==> config.mk <==
export PLATFORM = asap7
export DESIGN_NAME = cic_rate_ctrl
export DESIGN_NICKNAME = d
export VERILOG_FILES = /design/src/rtl/cic_ctrl_pkg.sv /design/src/rtl/cic_rate_ctrl.sv
export SDC_FILE = /design/constraint.sdc
export NUM_CORES = 1
export LEC_CHECK = 0
export ABC_AREA = 1
export BUFFER_PORTS_ARGS = -buffer_cell BUFx2_ASAP7_75t_R
export CAP_MARGIN = 20
export CORE_ASPECT_RATIO = 0.75
export CORE_MARGIN = 1
export CORE_UTILIZATION = 64
export CORNER = BC
export CTS_BUF_LIST = BUFx4_ASAP7_75t_R
export DETAILED_ROUTE_END_ITERATION = 10
export PLACE_DENSITY = 0.9
export SLEW_MARGIN = 20
export SYNTH_ARGS = -nofsm -noshare
export SYNTH_HDL_FRONTEND = slang
export SYNTH_SLANG_ARGS = --single-unit
==> constraint.sdc <==
# times in ps, capacitances in fF
create_clock -name clk -period 870 [get_ports clk]
set_input_delay 87 -clock clk [delete_from_list [all_inputs] [get_ports clk]]
set_output_delay 87 -clock clk [all_outputs]
set_load 2 [all_outputs]
==> src/rtl/cic_ctrl_pkg.sv <==
// ---------------------------------------------------------------------------
// cic_ctrl_pkg
//
// Shared definitions for the CIC decimator rate controller:
//   - ctrl_state_t   : controller FSM state encoding
//   - rate_is_valid  : checks a requested ratio against the decimator's
//                      maximum ratio (1 <= rate <= max_rate, unsigned)
//   - max3           : helper used to size the shared state counter
// ---------------------------------------------------------------------------
package cic_ctrl_pkg;

    typedef enum logic [2:0] {
        INIT_FLUSH,
        IDLE,
        WAIT_BOUNDARY,
        FLUSH,
        APPLY,
        SETTLE
    } ctrl_state_t;

    // The rate is passed zero-extended to 64 bits so that one function serves
    // every RATE_DW up to 64; the compare is unsigned throughout.
    function automatic logic rate_is_valid(input logic [63:0] rate,
                                           input int unsigned max_rate);
        return (rate != 64'd0) && (rate <= 64'(max_rate));
    endfunction

    function automatic int unsigned max3(input int unsigned a,
                                         input int unsigned b,
                                         input int unsigned c);
        int unsigned m;
        m = (a > b) ? a : b;
        return (m > c) ? m : c;
    endfunction

endpackage

==> src/rtl/cic_rate_ctrl.sv <==
// ---------------------------------------------------------------------------
// cic_rate_ctrl
//
// Changes the decimation ratio of a CIC decimator without producing corrupt
// output samples. A new ratio is only applied at an output boundary: the
// controller waits for the decimator's output strobe (or a timeout), flushes
// the decimator with a synchronous reset, loads the new ratio with a
// single-cycle pulse, then blanks the output until the filter has settled.
//
// Ports:
//   clk                 rising-edge clock
//   reset               asynchronous, active-high reset
//   s_axis_cfg_tdata    requested decimation ratio
//   s_axis_cfg_tvalid   request valid
//   s_axis_cfg_tready   request ready (high only while idle)
//   dec_out_tvalid      decimator output strobe (monitored)
//   m_axis_rate_tdata   ratio to decimator rate port
//   m_axis_rate_tvalid  single-cycle rate-load pulse
//   cic_reset_n         active-low synchronous flush to the decimator
//   blank               high while decimator output is not trustworthy
//   current_rate        last applied ratio
//   cfg_error           one-cycle pulse on a rejected request
//
// All outputs are registered and are a pure function of the registered state
// (plus the rate registers), so they change only on clock edges.
// ---------------------------------------------------------------------------
module cic_rate_ctrl
    import cic_ctrl_pkg::*;
#(
    parameter int unsigned RATE_DW          = 32,
    parameter int unsigned CIC_R            = 10,
    parameter int unsigned FLUSH_CYCLES     = 4,
    parameter int unsigned SETTLE_OUTPUTS   = 7,
    parameter int unsigned BOUNDARY_TIMEOUT = 64
) (
    input  logic               clk,
    input  logic               reset,
    input  logic [RATE_DW-1:0] s_axis_cfg_tdata,
    input  logic               s_axis_cfg_tvalid,
    output logic               s_axis_cfg_tready,
    input  logic               dec_out_tvalid,
    output logic [RATE_DW-1:0] m_axis_rate_tdata,
    output logic               m_axis_rate_tvalid,
    output logic               cic_reset_n,
    output logic               blank,
    output logic [RATE_DW-1:0] current_rate,
    output logic               cfg_error
);

    localparam int unsigned CNT_MAX = max3(FLUSH_CYCLES, SETTLE_OUTPUTS, BOUNDARY_TIMEOUT);
    localparam int unsigned CNT_W   = $clog2(CNT_MAX + 1);

    localparam logic [CNT_W-1:0]   CNT_ONE    = CNT_W'(1);
    localparam logic [CNT_W-1:0]   CNT_FLUSH  = CNT_W'(FLUSH_CYCLES);
    localparam logic [CNT_W-1:0]   CNT_SETTLE = CNT_W'(SETTLE_OUTPUTS);
    localparam logic [CNT_W-1:0]   CNT_TMO    = CNT_W'(BOUNDARY_TIMEOUT);
    localparam logic [RATE_DW-1:0] RATE_MAX   = RATE_DW'(CIC_R);

    ctrl_state_t        state_q, state_d;
    logic [CNT_W-1:0]   count_q, count_d;
    logic [RATE_DW-1:0] target_q, target_d;
    logic [RATE_DW-1:0] rate_d;
    logic               cfg_error_d;
    logic               cic_reset_n_d;
    logic               blank_d;
    logic               tready_d;
    logic               rate_tvalid_d;
    logic [RATE_DW-1:0] rate_tdata_d;
    logic               req_fire;
    logic               req_ok;

    // A request is taken whenever the registered ready is high, which only
    // happens in IDLE.
    assign req_fire = s_axis_cfg_tvalid && s_axis_cfg_tready;
    assign req_ok   = rate_is_valid(64'(s_axis_cfg_tdata), CIC_R);

    // Next-state logic. The one counter is reloaded on every state entry and
    // counts down to 1; a state that lasts N cycles (or N events) is left on
    // the edge where the counter reads 1.
    always_comb begin
        state_d     = state_q;
        count_d     = count_q;
        target_d    = target_q;
        rate_d      = current_rate;
        cfg_error_d = 1'b0;

        case (state_q)
            INIT_FLUSH, FLUSH: begin
                if (count_q == CNT_ONE) begin
                    state_d = APPLY;
                    count_d = CNT_ONE;
                end else begin
                    count_d = count_q - CNT_ONE;
                end
            end

            IDLE: begin
                if (req_fire) begin
                    if (!req_ok) begin
                        cfg_error_d = 1'b1;
                    end else if (s_axis_cfg_tdata != current_rate) begin
                        target_d = s_axis_cfg_tdata;
                        state_d  = WAIT_BOUNDARY;
                        count_d  = CNT_TMO;
                    end
                end
            end

            WAIT_BOUNDARY: begin
                // Flushing right after an output strobe loses no sample that
                // was already in flight to the consumer.
                if (dec_out_tvalid || (count_q == CNT_ONE)) begin
                    state_d = FLUSH;
                    count_d = CNT_FLUSH;
                end else begin
                    count_d = count_q - CNT_ONE;
                end
            end

            APPLY: begin
                state_d = SETTLE;
                count_d = CNT_SETTLE;
                rate_d  = target_q;
            end

            SETTLE: begin
                if (dec_out_tvalid) begin
                    if (count_q == CNT_ONE) begin
                        state_d = IDLE;
                        count_d = '0;
                    end else begin
                        count_d = count_q - CNT_ONE;
                    end
                end
            end

            default: begin
                state_d = INIT_FLUSH;
                count_d = CNT_FLUSH;
            end
        endcase
    end

    // Output values derived from the state being entered, so the registered
    // outputs line up cycle-for-cycle with the registered state.
    always_comb begin
        cic_reset_n_d = !((state_d == INIT_FLUSH) || (state_d == FLUSH));
        blank_d       = (state_d != IDLE) && (state_d != WAIT_BOUNDARY);
        tready_d      = (state_d == IDLE);
        rate_tvalid_d = (state_d == APPLY);
        rate_tdata_d  = (state_d == APPLY) ? target_d : rate_d;
    end

    // State, counter, rate registers and registered outputs. Reset lands in
    // INIT_FLUSH with the maximum ratio as target, so the decimator is always
    // brought up through a full flush/apply/settle sequence and any pending
    // request is discarded.
    always_ff @(posedge clk or posedge reset) begin
        if (reset) begin
            state_q            <= INIT_FLUSH;
            count_q            <= CNT_FLUSH;
            target_q           <= RATE_MAX;
            current_rate       <= RATE_MAX;
            cic_reset_n        <= 1'b0;
            blank              <= 1'b1;
            s_axis_cfg_tready  <= 1'b0;
            m_axis_rate_tvalid <= 1'b0;
            m_axis_rate_tdata  <= RATE_MAX;
            cfg_error          <= 1'b0;
        end else begin
            state_q            <= state_d;
            count_q            <= count_d;
            target_q           <= target_d;
            current_rate       <= rate_d;
            cic_reset_n        <= cic_reset_n_d;
            blank              <= blank_d;
            s_axis_cfg_tready  <= tready_d;
            m_axis_rate_tvalid <= rate_tvalid_d;
            m_axis_rate_tdata  <= rate_tdata_d;
            cfg_error          <= cfg_error_d;
        end
    end

endmodule

==> asap7_excerpts/config.mk <==
# From asap7/config.mk (excerpt)
# A value set with ?= is a default, which the design's own settings replace.
export DONT_USE_CELLS          = *x1p*_ASAP7* *xp*_ASAP7*
export DONT_USE_CELLS          += SDF* ICG*
export MIN_ROUTING_LAYER       ?= M2
export MIN_CLK_ROUTING_LAYER   ?= M4
export MAX_ROUTING_LAYER       ?= M7
==> asap7_excerpts/tech.lef <==
# From asap7/lef/asap7_tech_1x_201209.lef (excerpt)
LAYER M1
  TYPE ROUTING ;
  DIRECTION VERTICAL ;
  PITCH 0.036 ;
  WIDTH 0.018 ;
END M1
LAYER M2
  TYPE ROUTING ;
  DIRECTION HORIZONTAL ;
  WIDTH 0.018 ;
  PITCH 0.045 0.036 ;
END M2
LAYER M3
  TYPE ROUTING ;
  DIRECTION VERTICAL ;
  PITCH 0.036 ;
  WIDTH 0.018 ;
END M3
LAYER M4
  TYPE ROUTING ;
  DIRECTION HORIZONTAL ;
  PITCH 0.048 ;
  WIDTH 0.024 ;
END M4
LAYER M5
  TYPE ROUTING ;
  DIRECTION VERTICAL ;
  PITCH 0.048 ;
  WIDTH 0.024 ;
END M5
LAYER M6
  TYPE ROUTING ;
  DIRECTION HORIZONTAL ;
  PITCH 0.064 ;
  WIDTH 0.032 ;
END M6
LAYER M7
  TYPE ROUTING ;
  DIRECTION VERTICAL ;
  PITCH 0.064 ;
  WIDTH 0.032 ;
  TYPE ROUTING ;
  DIRECTION VERTICAL ;
END M7
# From asap7/lef/asap7sc7p5t_28_R_1x_220121a.lef (excerpt)
SITE asap7sc7p5t
  CLASS CORE ;
  SIZE 0.054 BY 0.270 ;
END asap7sc7p5t
==> asap7_excerpts/setRC.tcl <==
# From asap7/setRC.tcl (excerpt)
# kohm/um and fF/um, for estimates until the routed wires are extracted.
set_layer_rc -layer M2 -resistance 4.62311E-02 -capacitance 1.84542E-01
set_layer_rc -layer M3 -resistance 3.63251E-02 -capacitance 1.53955E-01
set_layer_rc -layer M4 -resistance 2.03083E-02 -capacitance 1.89434E-01
set_layer_rc -layer M5 -resistance 1.93005E-02 -capacitance 1.71593E-01
set_layer_rc -layer M6 -resistance 1.18619E-02 -capacitance 1.76146E-01
set_layer_rc -layer M7 -resistance 1.25311E-02 -capacitance 1.47030E-01
set_wire_rc -signal -resistance 3.23151E-02 -capacitance 1.73323E-01
set_wire_rc -clock -resistance 5.13971E-02 -capacitance 1.44549E-01
==> asap7_excerpts/cells.lib <==
/* Parts of the Liberty data used for synthesis and timing (excerpt, values as in the source).
   Cells: for some kinds of gate, the type with the most total area after synthesis (run 1). It also
   covers part of the worst setup path after synthesis (run 1). Some of that path's arcs have their
   delay table, in full. Units and nominal conditions, the same in each file, are given once.
   Everything else is left out. */
/* asap7/lib/NLDM/asap7sc7p5t_AO_RVT_FF_nldm_211120.lib.gz */
library (asap7sc7p5t_AO_RVT_FF_nldm_211120) {
  delay_model : table_lookup;
  capacitive_load_unit (1,ff);
  leakage_power_unit : "1pW";
  time_unit : "1ps";
  voltage_unit : "1V";
  nom_temperature : 0;
  nom_voltage : 0.77;
  operating_conditions (PVT_0P77V_0C) {
    process : 1;
    temperature : 0;
    voltage : 0.77;
  }
  lu_table_template (delay_template_7x7_x1) {
    variable_1 : input_net_transition;
    variable_2 : total_output_net_capacitance;
  }
  cell (AO21x2_ASAP7_75t_R) {
    area : 0.10206;
    pin (Y) {
      direction : output;
      function : "(A1 * A2) + (B)";
      timing () {
        related_pin : "A1";
        timing_sense : positive_unate;
        timing_type : combinational;
        cell_rise (delay_template_7x7_x1) {
          index_1 ("5, 10, 20, 40, 80, 160, 320");
          index_2 ("1.44, 2.88, 5.76, 11.52, 23.04, 46.08, 92.16");
          values ( \
            "14.9808, 17.5119, 21.8727, 29.8052, 45.1479, 75.5771, 136.328", \
            "15.9073, 18.4379, 22.793, 30.7305, 46.0625, 76.4934, 137.245", \
            "17.6515, 20.1772, 24.5338, 32.458, 47.7854, 78.2067, 138.956", \
            "20.2086, 22.7785, 27.224, 35.2069, 50.5635, 81.0059, 141.766", \
            "23.8018, 26.4612, 30.9551, 39.0267, 54.4841, 84.9981, 145.758", \
            "28.2455, 31.0709, 35.7099, 43.8308, 59.278, 89.8334, 150.659", \
            "32.6855, 35.8498, 40.8826, 49.2906, 64.9376, 95.4931, 156.287" \
          );
        }
      }
    }
    pin (A1) {
      direction : input;
      capacitance : 0.619635;
    }
    pin (A2) {
      direction : input;
      capacitance : 0.635558;
    }
    pin (B) {
      direction : input;
      capacitance : 0.635811;
    }
  }
}
/* asap7/lib/NLDM/asap7sc7p5t_INVBUF_RVT_FF_nldm_220122.lib.gz */
library (asap7sc7p5t_INVBUF_RVT_FF_nldm_211120) {
  cell (INVx1_ASAP7_75t_R) {
    area : 0.04374;
    leakage_power () {
      value : 32.6162;
    }
    pin (Y) {
      direction : output;
      function : "!A";
    }
    pin (A) {
      direction : input;
      capacitance : 0.683716;
    }
  }
}
/* asap7/lib/NLDM/asap7sc7p5t_SIMPLE_RVT_FF_nldm_211120.lib.gz */
library (asap7sc7p5t_SIMPLE_RVT_FF_nldm_250407) {
  lu_table_template (delay_template_7x7) {
    variable_1 : input_net_transition;
    variable_2 : total_output_net_capacitance;
  }
  cell (NAND2x1_ASAP7_75t_R) {
    area : 0.08748;
    cell_leakage_power : 73.0228;
    leakage_power () {
      value : 73.0228;
    }
    pin (Y) {
      direction : output;
      function : "(!A) + (!B)";
    }
    pin (A) {
      direction : input;
      capacitance : 1.07898;
    }
    pin (B) {
      direction : input;
      capacitance : 1.08055;
    }
  }
  cell (NAND2x2_ASAP7_75t_R) {
    area : 0.1458;
    pin (Y) {
      direction : output;
      function : "(!A) + (!B)";
      timing () {
        related_pin : "B";
        timing_sense : negative_unate;
        timing_type : combinational;
        cell_rise (delay_template_7x7) {
          index_1 ("5, 10, 20, 40, 80, 160, 320");
          index_2 ("1.44, 2.88, 5.76, 11.52, 23.04, 46.08, 92.16");
          values ( \
            "6.34255, 8.44249, 12.4331, 20.1678, 35.4578, 65.9191, 126.773", \
            "7.92297, 10.0419, 14.0515, 21.8378, 37.182, 67.673, 128.519", \
            "10.1703, 12.9648, 17.418, 25.23, 40.6147, 71.1516, 132.055", \
            "13.4707, 17.103, 22.9483, 32.1045, 47.5638, 78.1597, 139.102", \
            "18.4065, 23.1983, 30.8732, 42.9056, 61.3501, 92.3147, 153.208", \
            "26.0384, 32.2279, 42.4121, 58.3301, 82.613, 119.963, 181.664", \
            "38.362, 46.5426, 59.8287, 80.7345, 113.105, 162.384, 237.035" \
          );
        }
      }
    }
    pin (A) {
      direction : input;
      capacitance : 2.09909;
    }
    pin (B) {
      direction : input;
      capacitance : 2.22176;
    }
  }
  cell (NOR2x1_ASAP7_75t_R) {
    area : 0.08748;
    cell_leakage_power : 45.8729;
    leakage_power () {
      value : 45.8729;
    }
    pin (Y) {
      direction : output;
      function : "(!A * !B)";
    }
    pin (A) {
      direction : input;
      capacitance : 1.08944;
    }
    pin (B) {
      direction : input;
      capacitance : 1.10419;
    }
  }
  cell (NOR2x2_ASAP7_75t_R) {
    area : 0.1458;
    pin (Y) {
      direction : output;
      function : "(!A * !B)";
      timing () {
        related_pin : "B";
        timing_sense : negative_unate;
        timing_type : combinational;
        cell_fall (delay_template_7x7) {
          index_1 ("5, 10, 20, 40, 80, 160, 320");
          index_2 ("1.44, 2.88, 5.76, 11.52, 23.04, 46.08, 92.16");
          values ( \
            "5.86813, 7.70801, 11.1926, 17.9782, 31.4243, 58.2218, 111.784", \
            "7.20706, 9.18673, 12.7118, 19.545, 33.0224, 59.8424, 113.377", \
            "8.93499, 11.553, 15.7468, 22.679, 36.2024, 63.0602, 116.682", \
            "11.2469, 14.6501, 20.1329, 28.7236, 42.6161, 69.531, 123.135", \
            "14.3224, 18.793, 26.023, 37.358, 54.6758, 82.4575, 136.105", \
            "18.4472, 24.3319, 33.7411, 48.7668, 71.5415, 106.529, 162.142", \
            "23.7494, 31.6237, 44.0818, 63.6772, 93.9787, 140.067, 210.148" \
          );
        }
      }
    }
    pin (A) {
      direction : input;
      capacitance : 2.10831;
    }
    pin (B) {
      direction : input;
      capacitance : 2.22658;
    }
  }
  cell (XOR2x2_ASAP7_75t_R) {
    area : 0.16038;
    cell_leakage_power : 157.72;
    leakage_power () {
      value : 157.72;
    }
    pin (Y) {
      direction : output;
      function : "(A * !B) + (!A * B)";
    }
    pin (A) {
      direction : input;
      capacitance : 0.995826;
    }
    pin (B) {
      direction : input;
      capacitance : 1.08174;
    }
  }
}
/* asap7/lib/NLDM/asap7sc7p5t_SEQ_RVT_FF_nldm_220123.lib */
library (asap7sc7p5t_SEQ_RVT_FF_nldm_220123) {
  cell (DFFASRHQNx1_ASAP7_75t_R) {
    area : 0.37908;
    leakage_power () {
      value : 190.671;
    }
    pin (QN) {
      direction : output;
      function : "IQN";
    }
    pin (CLK) {
      direction : input;
      capacitance : 0.503152;
    }
    pin (D) {
      direction : input;
      capacitance : 0.623429;
    }
    pin (RESETN) {
      direction : input;
      capacitance : 0.802909;
    }
    pin (SETN) {
      direction : input;
      capacitance : 1.16446;
    }
    ff (IQN,IQNN) {
      clear : "!SETN";
      clocked_on : "CLK";
      next_state : "!D";
      preset : "!RESETN";
    }
  }
}
# The excerpt's cells in the synthesized netlist (run 1)
# synth_cells_by_type
cell_type,count,total_area_um2
DFFASRHQNx1,111,42.078
NOR2x1,99,8.661
NAND2x1,65,5.686
INVx1,125,5.468
XOR2x2,33,5.293
NAND2x2,25,3.645
AO21x2,23,2.347
NOR2x2,1,0.146
other types (19),205,21.622
all cells,687,94.945

# Slew, load and delay along the worst setup path after synthesis (run 1)
# OpenSTA, ideal clock, no wires.
# synth_launch
path_type,input to register
port_arrival_ps,87.0
# synth_arcs
cell_type,arc,edges,in_slew_ps,fanout,load_fF,arc_delay_ps
XOR2x2,B->Y,fall->rise,0.0,2,1.66,22.5
AND2x2,B->Y,rise->rise,9.8,1,1.08,15.3
NAND2x1,B->Y,rise->fall,7.4,1,1.10,6.5
NOR2x1,B->Y,fall->rise,8.3,1,1.08,7.9
NAND2x1,B->Y,rise->fall,10.4,1,1.10,7.3
NOR2x1,B->Y,fall->rise,9.0,1,2.23,11.2
NOR2x2,B->Y,rise->fall,16.7,4,5.04,13.7
NAND2x2,B->Y,fall->rise,19.7,8,11.93,25.7
BUFx12f,A->Y,rise->rise,48.1,10,22.18,25.1
NAND2x2,B->Y,rise->fall,17.6,1,1.96,8.2
INVx3,A->Y,fall->rise,10.3,2,1.24,5.3
AO21x2,A1->Y,rise->rise,5.9,1,0.62,13.7
# synth_path_end
t_arrival_ps,249.4
t_required_ps,855.3
path_slack_ps,605.9

==> impl_metrics.json, run 1 <==
{
  "port_buffers": 104,
  "multi_input_comb_area_sq_um": 43.9,
  "synthSimpleGateAreaFrac": 0.245,
  "rsz0062_at_grt": "false",
  "required_ps": 918,
  "finalSetupViolCount": 0,
  "worst-setup-path-type": "reg2reg",
  "ys_top_cells_by_area": "DFFASRHQNx1 (44%), NOR2x1 (9.1%), NAND2x1 (6.0%)",
  "ant_nets": 0,
  "worst_clock_skew_ps": 3.90,
  "switching_share": 0.443,
  "p_sw_w": 0.000174,
  "maxSlewHeadroom": 0.258,
  "synth_cells": 687,
  "fin_setup_tns_ps": 0,
  "drv_cap": 0,
  "rows": 38,
  "p_int_w": 0.000219,
  "worst_slew_pin_slew_ps": 237,
  "m3_length_microns": 904,
  "whs_ps": 43.8,
  "async_flop_share": 1.00,
  "fin_nets": 933,
  "cp_slowest_cell": "INVx1",
  "clk_pin_slew_ps": 21,
  "status": "finished, final reports clean",
  "wirelength_mm": 1.75,
  "clock_latency_ps": 51,
  "yosys_most_used_dff": "DFFASRHQNx1",
  "hold_class": "reg2reg",
  "synth.most_common_cell": "INVx1",
  "chipHeight_microns": 12.5,
  "first_pass_iters": 4,
  "period_share": 0.375,
  "synth_top_area_cell": "DFFASRHQNx1",
  "place_congestion": 0.559,
  "synth_comb_area_leader": "simple AND/OR/NAND/NOR gates",
  "wl_per_cell_microns": 1.79,
  "min_period_ps": 326,
  "seq_area_sq_um": 42.1,
  "critical_path.top_delay_family": "simple AND/OR/NAND/NOR gates",
  "cp-start-kind": "flop",
  "core_sq_um": 143,
  "cts_tree": "done",
  "ys_types": 27,
  "pin_count": 105,
  "yosysTopAreaCellShare": 0.443,
  "num-fill-cells": 677,
  "synth_compound_area_frac": 0.105,
  "final_area_sq_um": 110,
  "initial_utilization": 0.662,
  "dp_slack_ps": 506,
  "crit_path_max_fanout": 35,
  "final-hold-violation-count": 0,
  "drv_slew": 0,
  "grt_pass1_vias": 5877,
  "wl_m4_microns": 193,
  "combPwrFrac": 0.422,
  "track_usage": 0.108,
  "power_frac_clock": 0.229,
  "critPathMaxStageDelay_ps": 86,
  "die_area_sq_um": 202,
  "postPlaceCellArea_sq_um": 108,
  "dpl.hpwl_mm": 1.32,
  "yosysSeqAreaShare": 0.443,
  "drt-m2-wl_microns": 602,
  "cp-end-kind": "flop",
  "clockBufferDepth": 2,
  "synthTopCellsByCount": "INVx1 (125), DFFASRHQNx1 (111), NOR2x1 (99)",
  "ctsResizeCount": 0,
  "max_freq_mhz": 3070,
  "cts_setup_buffers": 0,
  "h-tree-depth": 3,
  "area_delta_synth_final_pct": 15.7,
  "grt_overflow_total": 0,
  "grt_max_degree": 68,
  "ys_ff_latch": 111,
  "p_leak_nw": 59.2,
  "setup_slack_ps": 544,
  "synth_fa_ha_area_frac": 0,
  "numCtsBuffers": 9,
  "yosysWarningCount": 1,
  "postCtsHoldBufs": 0,
  "diodes": 0,
  "grt_pass1_wl_mm": 2.83,
  "path_buf_inv": 1,
  "vias_per_cell": 6.20,
  "clock-root-buffer": "BUFx4",
  "synth_xor_area_frac": 0.113,
  "vias": 6061,
  "synth_area_sq_um": 94.9,
  "drc": 0,
  "drive_gt1_frac": 0.320,
  "cts.sinks": 111,
  "highest_layer": "M5",
  "die_w_microns": 16.1,
  "ir_drop_mv": 1.60,
  "path_cells": "NAND2x1 > AND3x1 > AND2x4 > INVx1 > AND2x2 > AO21x2",
  "syn_avg_cell_area_sq_um": 0.138,
  "pwr-share-seq": 0.348,
  "drt_iter0_drc": 194,
  "worstPathArrival_ps": 374,
  "power-per-cell-area_nw_per_um2": 3580
}
-- flip-flops by register name (all words and copies together), names as in the netlist --
signal              count
current_rate           32
blank                   1
count_q                 7
target_q               32
m_axis_rate_tvalid      1
cfg_error               1
s_axis_cfg_tready       1
cic_reset_n             1
state_q                 3
m_axis_rate_tdata      32
-- final timing paths --
kind	startpoint	endpoint	slack, ps	depth (start not counted)
setup / recovery	state_q[1]	m_axis_rate_tdata[21]	544	6
hold / removal	count_q[5]	count_q[5]	44	1
setup reg to reg	state_q[1]	m_axis_rate_tdata[21]	544	6
hold reg to reg	count_q[5]	count_q[5]	44	1
max in group asynchronous	reset	count_q[2]	644	3
min in group asynchronous	reset	m_axis_rate_tdata[28]	63	2
-- power groups by stage --
stage | combinational (W) | clock [W] | sequential, W
2_1_floorplan | 0.000141 | 0 | 0.000140
3_3_place_gp | 0.000157 | 0 | 0.000140
3_5_place_dp | 0.000158 | 0 | 0.000141
4_1_cts | 0.000158 | 0.0000901 | 0.000137
5_1_grt | 0.000173 | 0.0000956 | 0.000137
6_report | 0.000166 | 0.0000901 | 0.000137
-- through the flow --
step,total power (W),utilization,std cells
after global routing,0.000406,0.765,977
final,0.000393,0.765,977
after detailed placement,0.000298,0.752,960
after global placement,0.000297,0.752,960
after floorplan,0.000280,-,797
after CTS,0.000385,0.761,975
-- worst reg2reg max path, stage delays in order, from the launching register on --
cell and delay [ps]:
DFFASRHQNx1 64, NAND2x1 33, AND3x1 31, AND2x4 39, INVx1 88, AND2x2 50, AO21x2 19
-- final cells by class --
type                            instances  area share
Multi-Input combinational cell        409       0.400
Sequential cell                       111       0.383
Timing Repair Buffer                  107      0.0757
Inverter                              148      0.0652
Tie cell                              111      0.0442
Tap cell                               76      0.0202
Clock buffer                            9     0.00836
Clock inverter                          6     0.00345
-- cell families (layout without fill, tap and decap cells) --
family | after synthesis | in the layout
flip-flops | 111 | 111
XOR/XNOR | 65 | 65
AND/OR/NAND/NOR | 244 | 244
buffers and inverters | 166 | 270
other | 1 | 111
AO/OA/AOI/OAI | 100 | 100
-- per-layer routing --
layer,vias up,global-route usage
M1,2291,-
M7,-,0
M4,68,0.0376
M6,0,0
M5,0,0.0269
M2,3327,0.238
M3,375,0.225
-- cell usage in the layout (no fill, tap or decap), types with 20 or more instances in the layout --
| cell | netlist | layout |
|---|---|---|
| INVx1 | 125 | 124 |
| DFFASRHQNx1 | 111 | 111 |
| TIEHIx1 | 1 | 111 |
| BUFx2 | 13 | 104 |
| NOR2x1 | 99 | 99 |
| NAND2x1 | 65 | 65 |
| AO21x1 | 47 | 47 |
| AND2x2 | 37 | 37 |
| XOR2x2 | 33 | 33 |
| NAND2x2 | 25 | 25 |
| INVx3 | 23 | 25 |
| AO21x2 | 23 | 23 |
| XNOR2x1 | 20 | 20 |
Note: power is estimated with default switching activity, not from simulation.
==> run 2, diff against run 1 <==
- CORE_UTILIZATION: 64 -> 54
- PLACE_DENSITY: 0.9 -> 0.81
- clock period: 870 -> 275 ps (I/O delays scaled with it)
==> run 2 against run 1 <==
The run now ends with negative hold slack unresolved. Wire length shrank 1.0%. Clock power grew to 3.3 times the previous value. Sequential power grew to 3.2 times the previous value. Non-clock buffer count grew 9. Critical endpoint is now m_axis_rate_tdata[12]. Core utilization shrank 13 points. Register-to-register slack lost 520 ps. Sequential share of layout area shrank 0.29 points. Setup slack lost 520 ps. Combinational power grew to 3.1 times the previous value. First-iteration DRC count shrank 35%. Die area grew 16%.
==> impl_metrics.json, run 2 (synthesis gave the netlist of run 1 again) <==
{
  "max_freq_mhz": 3930,
  "violations": "negative hold slack",
  "postCtsHoldBufs": 0,
  "h-tree-depth": 3,
  "use_m4": 0.0322,
  "cts_tree": "done",
  "drv_slew": 0,
  "grt_most_used_layer": "M2",
  "final-hold-violation-count": 1,
  "place_congestion": 0.560,
  "status": "finished with violations",
  "clk_pin_slew_ps": 23,
  "area_delta_synth_final_pct": 16.6,
  "seq_area_sq_um": 42.1,
  "grtUsagem2": 0.224,
  "die_w_microns": 17.3,
  "numCtsBuffers": 9,
  "dpl.hpwl_mm": 1.37,
  "min_period_ps": 254,
  "grt_overflow_total": 0,
  "power-per-cell-area_nw_per_um2": 11300,
  "rrSetupSlack_ps": 21,
  "cts_setup_buffers": 0,
  "cp-end-kind": "flop",
  "grt_pass1_vias": 5560,
  "cts.sinks": 111,
  "worstPathArrival_ps": 292,
  "drive_gt1_frac": 0.327,
  "whs_ps": -0.406,
  "grt_pass1_wl_mm": 2.75,
  "reg2regPathDepth": 12,
  "layout_common_cells": "INVx1 (124), DFFASRHQNx1 (111), TIEHIx1 (111)",
  "fin_cells": 995,
  "diodes": 0,
  "crit_path_max_fanout": 22,
  "fin_nets": 942,
  "worst_clock_skew_ps": 4.40,
  "clock-root-buffer": "BUFx4",
  "finalSetupViolCount": 0,
  "first_pass_iters": 4,
  "rr_startpoint": "current_rate[15]",
  "top_regs": "current_rate x32, m_axis_rate_tdata x32, target_q x32",
  "wirelength_mm": 1.73,
  "track_usage": 0.0925,
  "final_common_cell": "INVx1",
  "post-route-util": 0.639,
  "worst-setup-path-type": "reg2reg",
  "m3_usage": 0.175,
  "rsz0062_at_grt": "false",
  "wl_per_cell_microns": 1.74,
  "maxSlewHeadroom": 0.606,
  "drv_cap": 0,
  "period_share": 0.924,
  "num-fill-cells": 968,
  "placed_cells": 979,
  "grt_max_degree": 49,
  "rows": 42,
  "cp-start-kind": "flop",
  "worst_slew_pin_slew_ps": 126,
  "ant_nets": 0,
  "clock_latency_ps": 51,
  "drt_iter0_drc": 127,
  "port_buffers": 104,
  "p_leak_nw": 59.9,
  "clockBufferDepth": 2,
  "core_sq_um": 173,
  "ctsResizeCount": 0,
  "vias_per_cell": 6.06,
  "pin_count": 105,
  "die_area_sq_um": 233,
  "final_area_sq_um": 111,
  "hold_class": "in2async",
  "postPlaceCellArea_sq_um": 109,
  "vias": 6028,
  "multi_input_comb_area_sq_um": 43.9,
  "drc": 0,
  "fin_setup_tns_ps": 0,
  "ir_drop_mv": 5.26,
  "required_ps": 313,
  "chipHeight_microns": 13.5,
  "initial_utilization": 0.548,
  "r2r-end": "m_axis_rate_tdata[12]"
}
[run 2: cell types whose count changed in the layout (fill, tap and decap cells not counted)]
cell     change
INVx5        +2
BUFx3        +8
BUFx6f       +3
BUFx16f      -2
INVx3        -2
INVx2        +1
[run 2: layout make-up]
type                    instances  share of cell area
multi-input cells             409               0.397
flip-flops and latches        111               0.380
repair buffers                116              0.0796
inverters                     148              0.0647
tie cells                     111              0.0439
well taps                      84              0.0221
clock buffers                   9             0.00830
clock inverters                 7             0.00448
[run 2: where the power goes]
group / switching, W / total [W] / internal, W
Sequential: 0.0000328 / 0.000433 / 0.000400
Clock: 0.000202 / 0.000293 / 0.0000910
Combinational: 0.000321 / 0.000522 / 0.000201
Total: 0.000556 / 0.00125 / 0.000692
[run 2: metrics by stage]
step / total power, W / hold slack (ps) / worst slack, ps
3_5_place_dp: 0.000967 / 42.2 / 29.5
6_report: 0.00125 / -0.406 / 20.8
4_1_cts: 0.00125 / 1.14 / 25.5
3_3_place_gp: 0.000964 / 42.4 / 31.7
5_1_grt: 0.00129 / 0.230 / 14.7
2_1_floorplan: 0.000886 / 40.8 / 45.0
[run 2: how the worst max path moves through the flow]
stage / start / end / slack [ps] / cells past startpoint
finish: current_rate[15] / m_axis_rate_tdata[12] / 21 / 12
global route: current_rate[15] / m_axis_rate_tdata[12] / 15 / 12
CTS: current_rate[25] / m_axis_rate_tdata[3] / 25 / 12
detailed placement: current_rate[25] / m_axis_rate_tdata[3] / 29 / 12
global placement: current_rate[7] / m_axis_rate_tdata[1] / 32 / 12
floorplan: current_rate[19] / m_axis_rate_tdata[3] / 45 / 12
[run 2: critical path: stages, from the launching register on]
cell	delay, ps
DFFASRHQNx1	53
XOR2x2	30
AND2x2	15
NAND2x1	8
NOR2x1	10
NAND2x1	8
NOR2x1	12
NOR2x2	15
NAND2x2	12
BUFx6f	31
NAND2x2	12
INVx3	7
AO21x2	14
[run 2: per-layer routing]
metal,wire [microns],vias to the layer above,share of wire
M1,-,2310,-
M2,663,3280,0.38
M3,801,378,0.46
M4,208,60,0.12
M5,61,0,0.035
M6,0,0,0
M7,0,-,0
==> run 3, diff against run 2 <==
- SETUP_SLACK_MARGIN: default -> 40.0
==> run 3 against run 2 <==
Maximum frequency rose by 6.9%. Combinational power increased by 6.7%. Cell count up 3.5%. Hold slack worse by 1.2 ps. Sequential share of layout area fell by 1.2 points. Wire length grew 2.8%. The flow still finishes with violations (negative hold slack). Register-to-register slack better by 16 ps.
==> impl_metrics.json, run 3 (synthesis gave the netlist of run 1 again) <==
{
  "status": "finished with violations",
  "violations": "negative hold slack",
  "drc": 0,
  "drive_gt1_frac": 0.352,
  "rows": 42,
  "min_period_ps": 238,
  "pwr-share-seq": 0.336,
  "worst-setup-path-type": "reg2reg",
  "chipHeight_microns": 13.5,
  "clock-root-buffer": "BUFx4",
  "clock_latency_ps": 51,
  "worst_slew_pin_slew_ps": 129,
  "maxSlewHeadroom": 0.597,
  "cts_tree": "done",
  "crit_path_start": "current_rate[29]",
  "drt_iter0_drc": 139,
  "fin_setup_tns_ps": 0,
  "track_usage": 0.0941,
  "rr_startpoint": "current_rate[29]",
  "final_common_cell": "INVx1",
  "grt_max_degree": 49,
  "fin_nets": 977,
  "path_cells": "XNOR2x2 > NOR2x1 > NAND2x1 > NOR2x1 > NAND2x1 > NOR2x1 > NOR2x2 > NAND2x2 > BUFx6f > NAND2x1 > INVx1 > AO21x1",
  "drv_slew": 0,
  "die_w_microns": 17.3,
  "post-route-util": 0.659,
  "grt_overflow_total": 0,
  "h-tree-depth": 3,
  "pin_count": 105,
  "cp-start-kind": "flop",
  "top_regs": "current_rate x32, m_axis_rate_tdata x32, target_q x32",
  "switching_share": 0.440,
  "layout_common_cells": "INVx1 (124), DFFASRHQNx1 (111), TIEHIx1 (111)",
  "wl_per_cell_microns": 1.73,
  "postCtsHoldBufs": 0,
  "worstPathArrival_ps": 275,
  "rsz0062_at_grt": "true",
  "power_frac_clock": 0.229,
  "max_freq_mhz": 4210,
  "period_share": 0.865,
  "whs_ps": -1.58,
  "worst_clock_skew_ps": 4.14,
  "place_congestion": 0.560,
  "crit_path_max_fanout": 13,
  "ant_nets": 0,
  "p_sw_w": 0.000563,
  "finalSetupViolCount": 0,
  "power-per-cell-area_nw_per_um2": 11200,
  "cts.sinks": 111,
  "numCtsBuffers": 9,
  "p_leak_nw": 66.0,
  "combPwrFrac": 0.435,
  "initial_utilization": 0.548,
  "final-hold-violation-count": 2,
  "p_int_w": 0.000718,
  "die_area_sq_um": 233,
  "dp_slack_ps": 29.5,
  "grt_pass1_wl_mm": 2.80,
  "core_sq_um": 173,
  "diodes": 0,
  "cp-end-kind": "flop",
  "vias_per_cell": 5.99,
  "setup_slack_ps": 37.2,
  "clk_pin_slew_ps": 22,
  "reg2regPathDepth": 12,
  "first_pass_iters": 4,
  "drv_cap": 0,
  "clockBufferDepth": 2,
  "wirelength_mm": 1.78,
  "hold_class": "in2async",
  "required_ps": 313,
  "critPathMaxStageDelay_ps": 55,
  "port_buffers": 104,
  "ir_drop_mv": 5.29,
  "cp_slowest_cell": "DFFASRHQNx1",
  "vias": 6173,
  "area_delta_synth_final_pct": 20.2,
  "grt_pass1_vias": 5690,
  "dpl.hpwl_mm": 1.37
}
## run 3: timing repair
| item | 4_1_cts | 5_1_grt |
|---|---|---|
| gates resized for setup | 8 | 0 |
| cloned | 1 | 0 |
| setup endpoints to repair | 43 | 43 |
| setup buffers | 15 | 19 |
| pin swaps | 1 | 1 |
## run 3: area by class of cell
class / instances / area (sq um)
Tap cell: 84 / 2.45
Clock inverter: 7 / 0.496
Timing Repair Buffer: 151 / 12.3
Clock buffer: 9 / 0.919
Inverter: 148 / 7.16
Fill cell: 943 / 59.1
Tie cell: 111 / 4.86
Sequential cell: 111 / 42.1
Multi-Input combinational cell: 409 / 43.9
## run 3: path summary, 6_finish.rpt
kind / to / slack, ps
setup reg to reg: m_axis_rate_tdata[7] / 37
hold reg to reg: count_q[5] / 42
setup / recovery: m_axis_rate_tdata[7] / 37
max in group asynchronous: target_q[10] / 187
min in group clk: cfg_error / 6
hold / removal: count_q[4] / -2
## run 3: per-stage QoR
| stage | std cells | instance area [sq um] | total power (W) |
|---|---|---|---|
| 2_1_floorplan | 797 | 99.8 | 0.000886 |
| 3_3_place_gp | 979 | 109 | 0.000964 |
| 3_5_place_dp | 979 | 109 | 0.000967 |
| 4_1_cts | 1011 | 112 | 0.00126 |
| 5_1_grt | 1030 | 114 | 0.00133 |
| 6_report | 1030 | 114 | 0.00128 |
## run 3: per-layer routing
metal  global-route usage  vias to the layer above  wire length [microns]
M7                      0                        -                      0
M6                      0                        0                      0
M5                 0.0258                        0                     63
M4                 0.0303                       63                    212
M3                  0.180                      381                    830
M2                  0.227                     3351                    676
M1                      -                     2378                      -
## run 3: power groups by stage
stage                     Sequential [W]  Clock [W]  Combinational (W)
after floorplan                 0.000441          0           0.000445
after global placement          0.000445          0           0.000519
after detailed placement        0.000444          0           0.000522
after CTS                       0.000432   0.000298           0.000528
after global routing            0.000433   0.000314           0.000580
final                           0.000431   0.000293           0.000557
## run 3: critical path, delay by kind of cell, from the launching register on
kind	cells	cell delay (ps)
XOR/XNOR	1	31
AO/OA/AOI/OAI	1	14
AND/OR/NAND/NOR	8	84
buffers and inverters	2	33
flip-flops	1	55
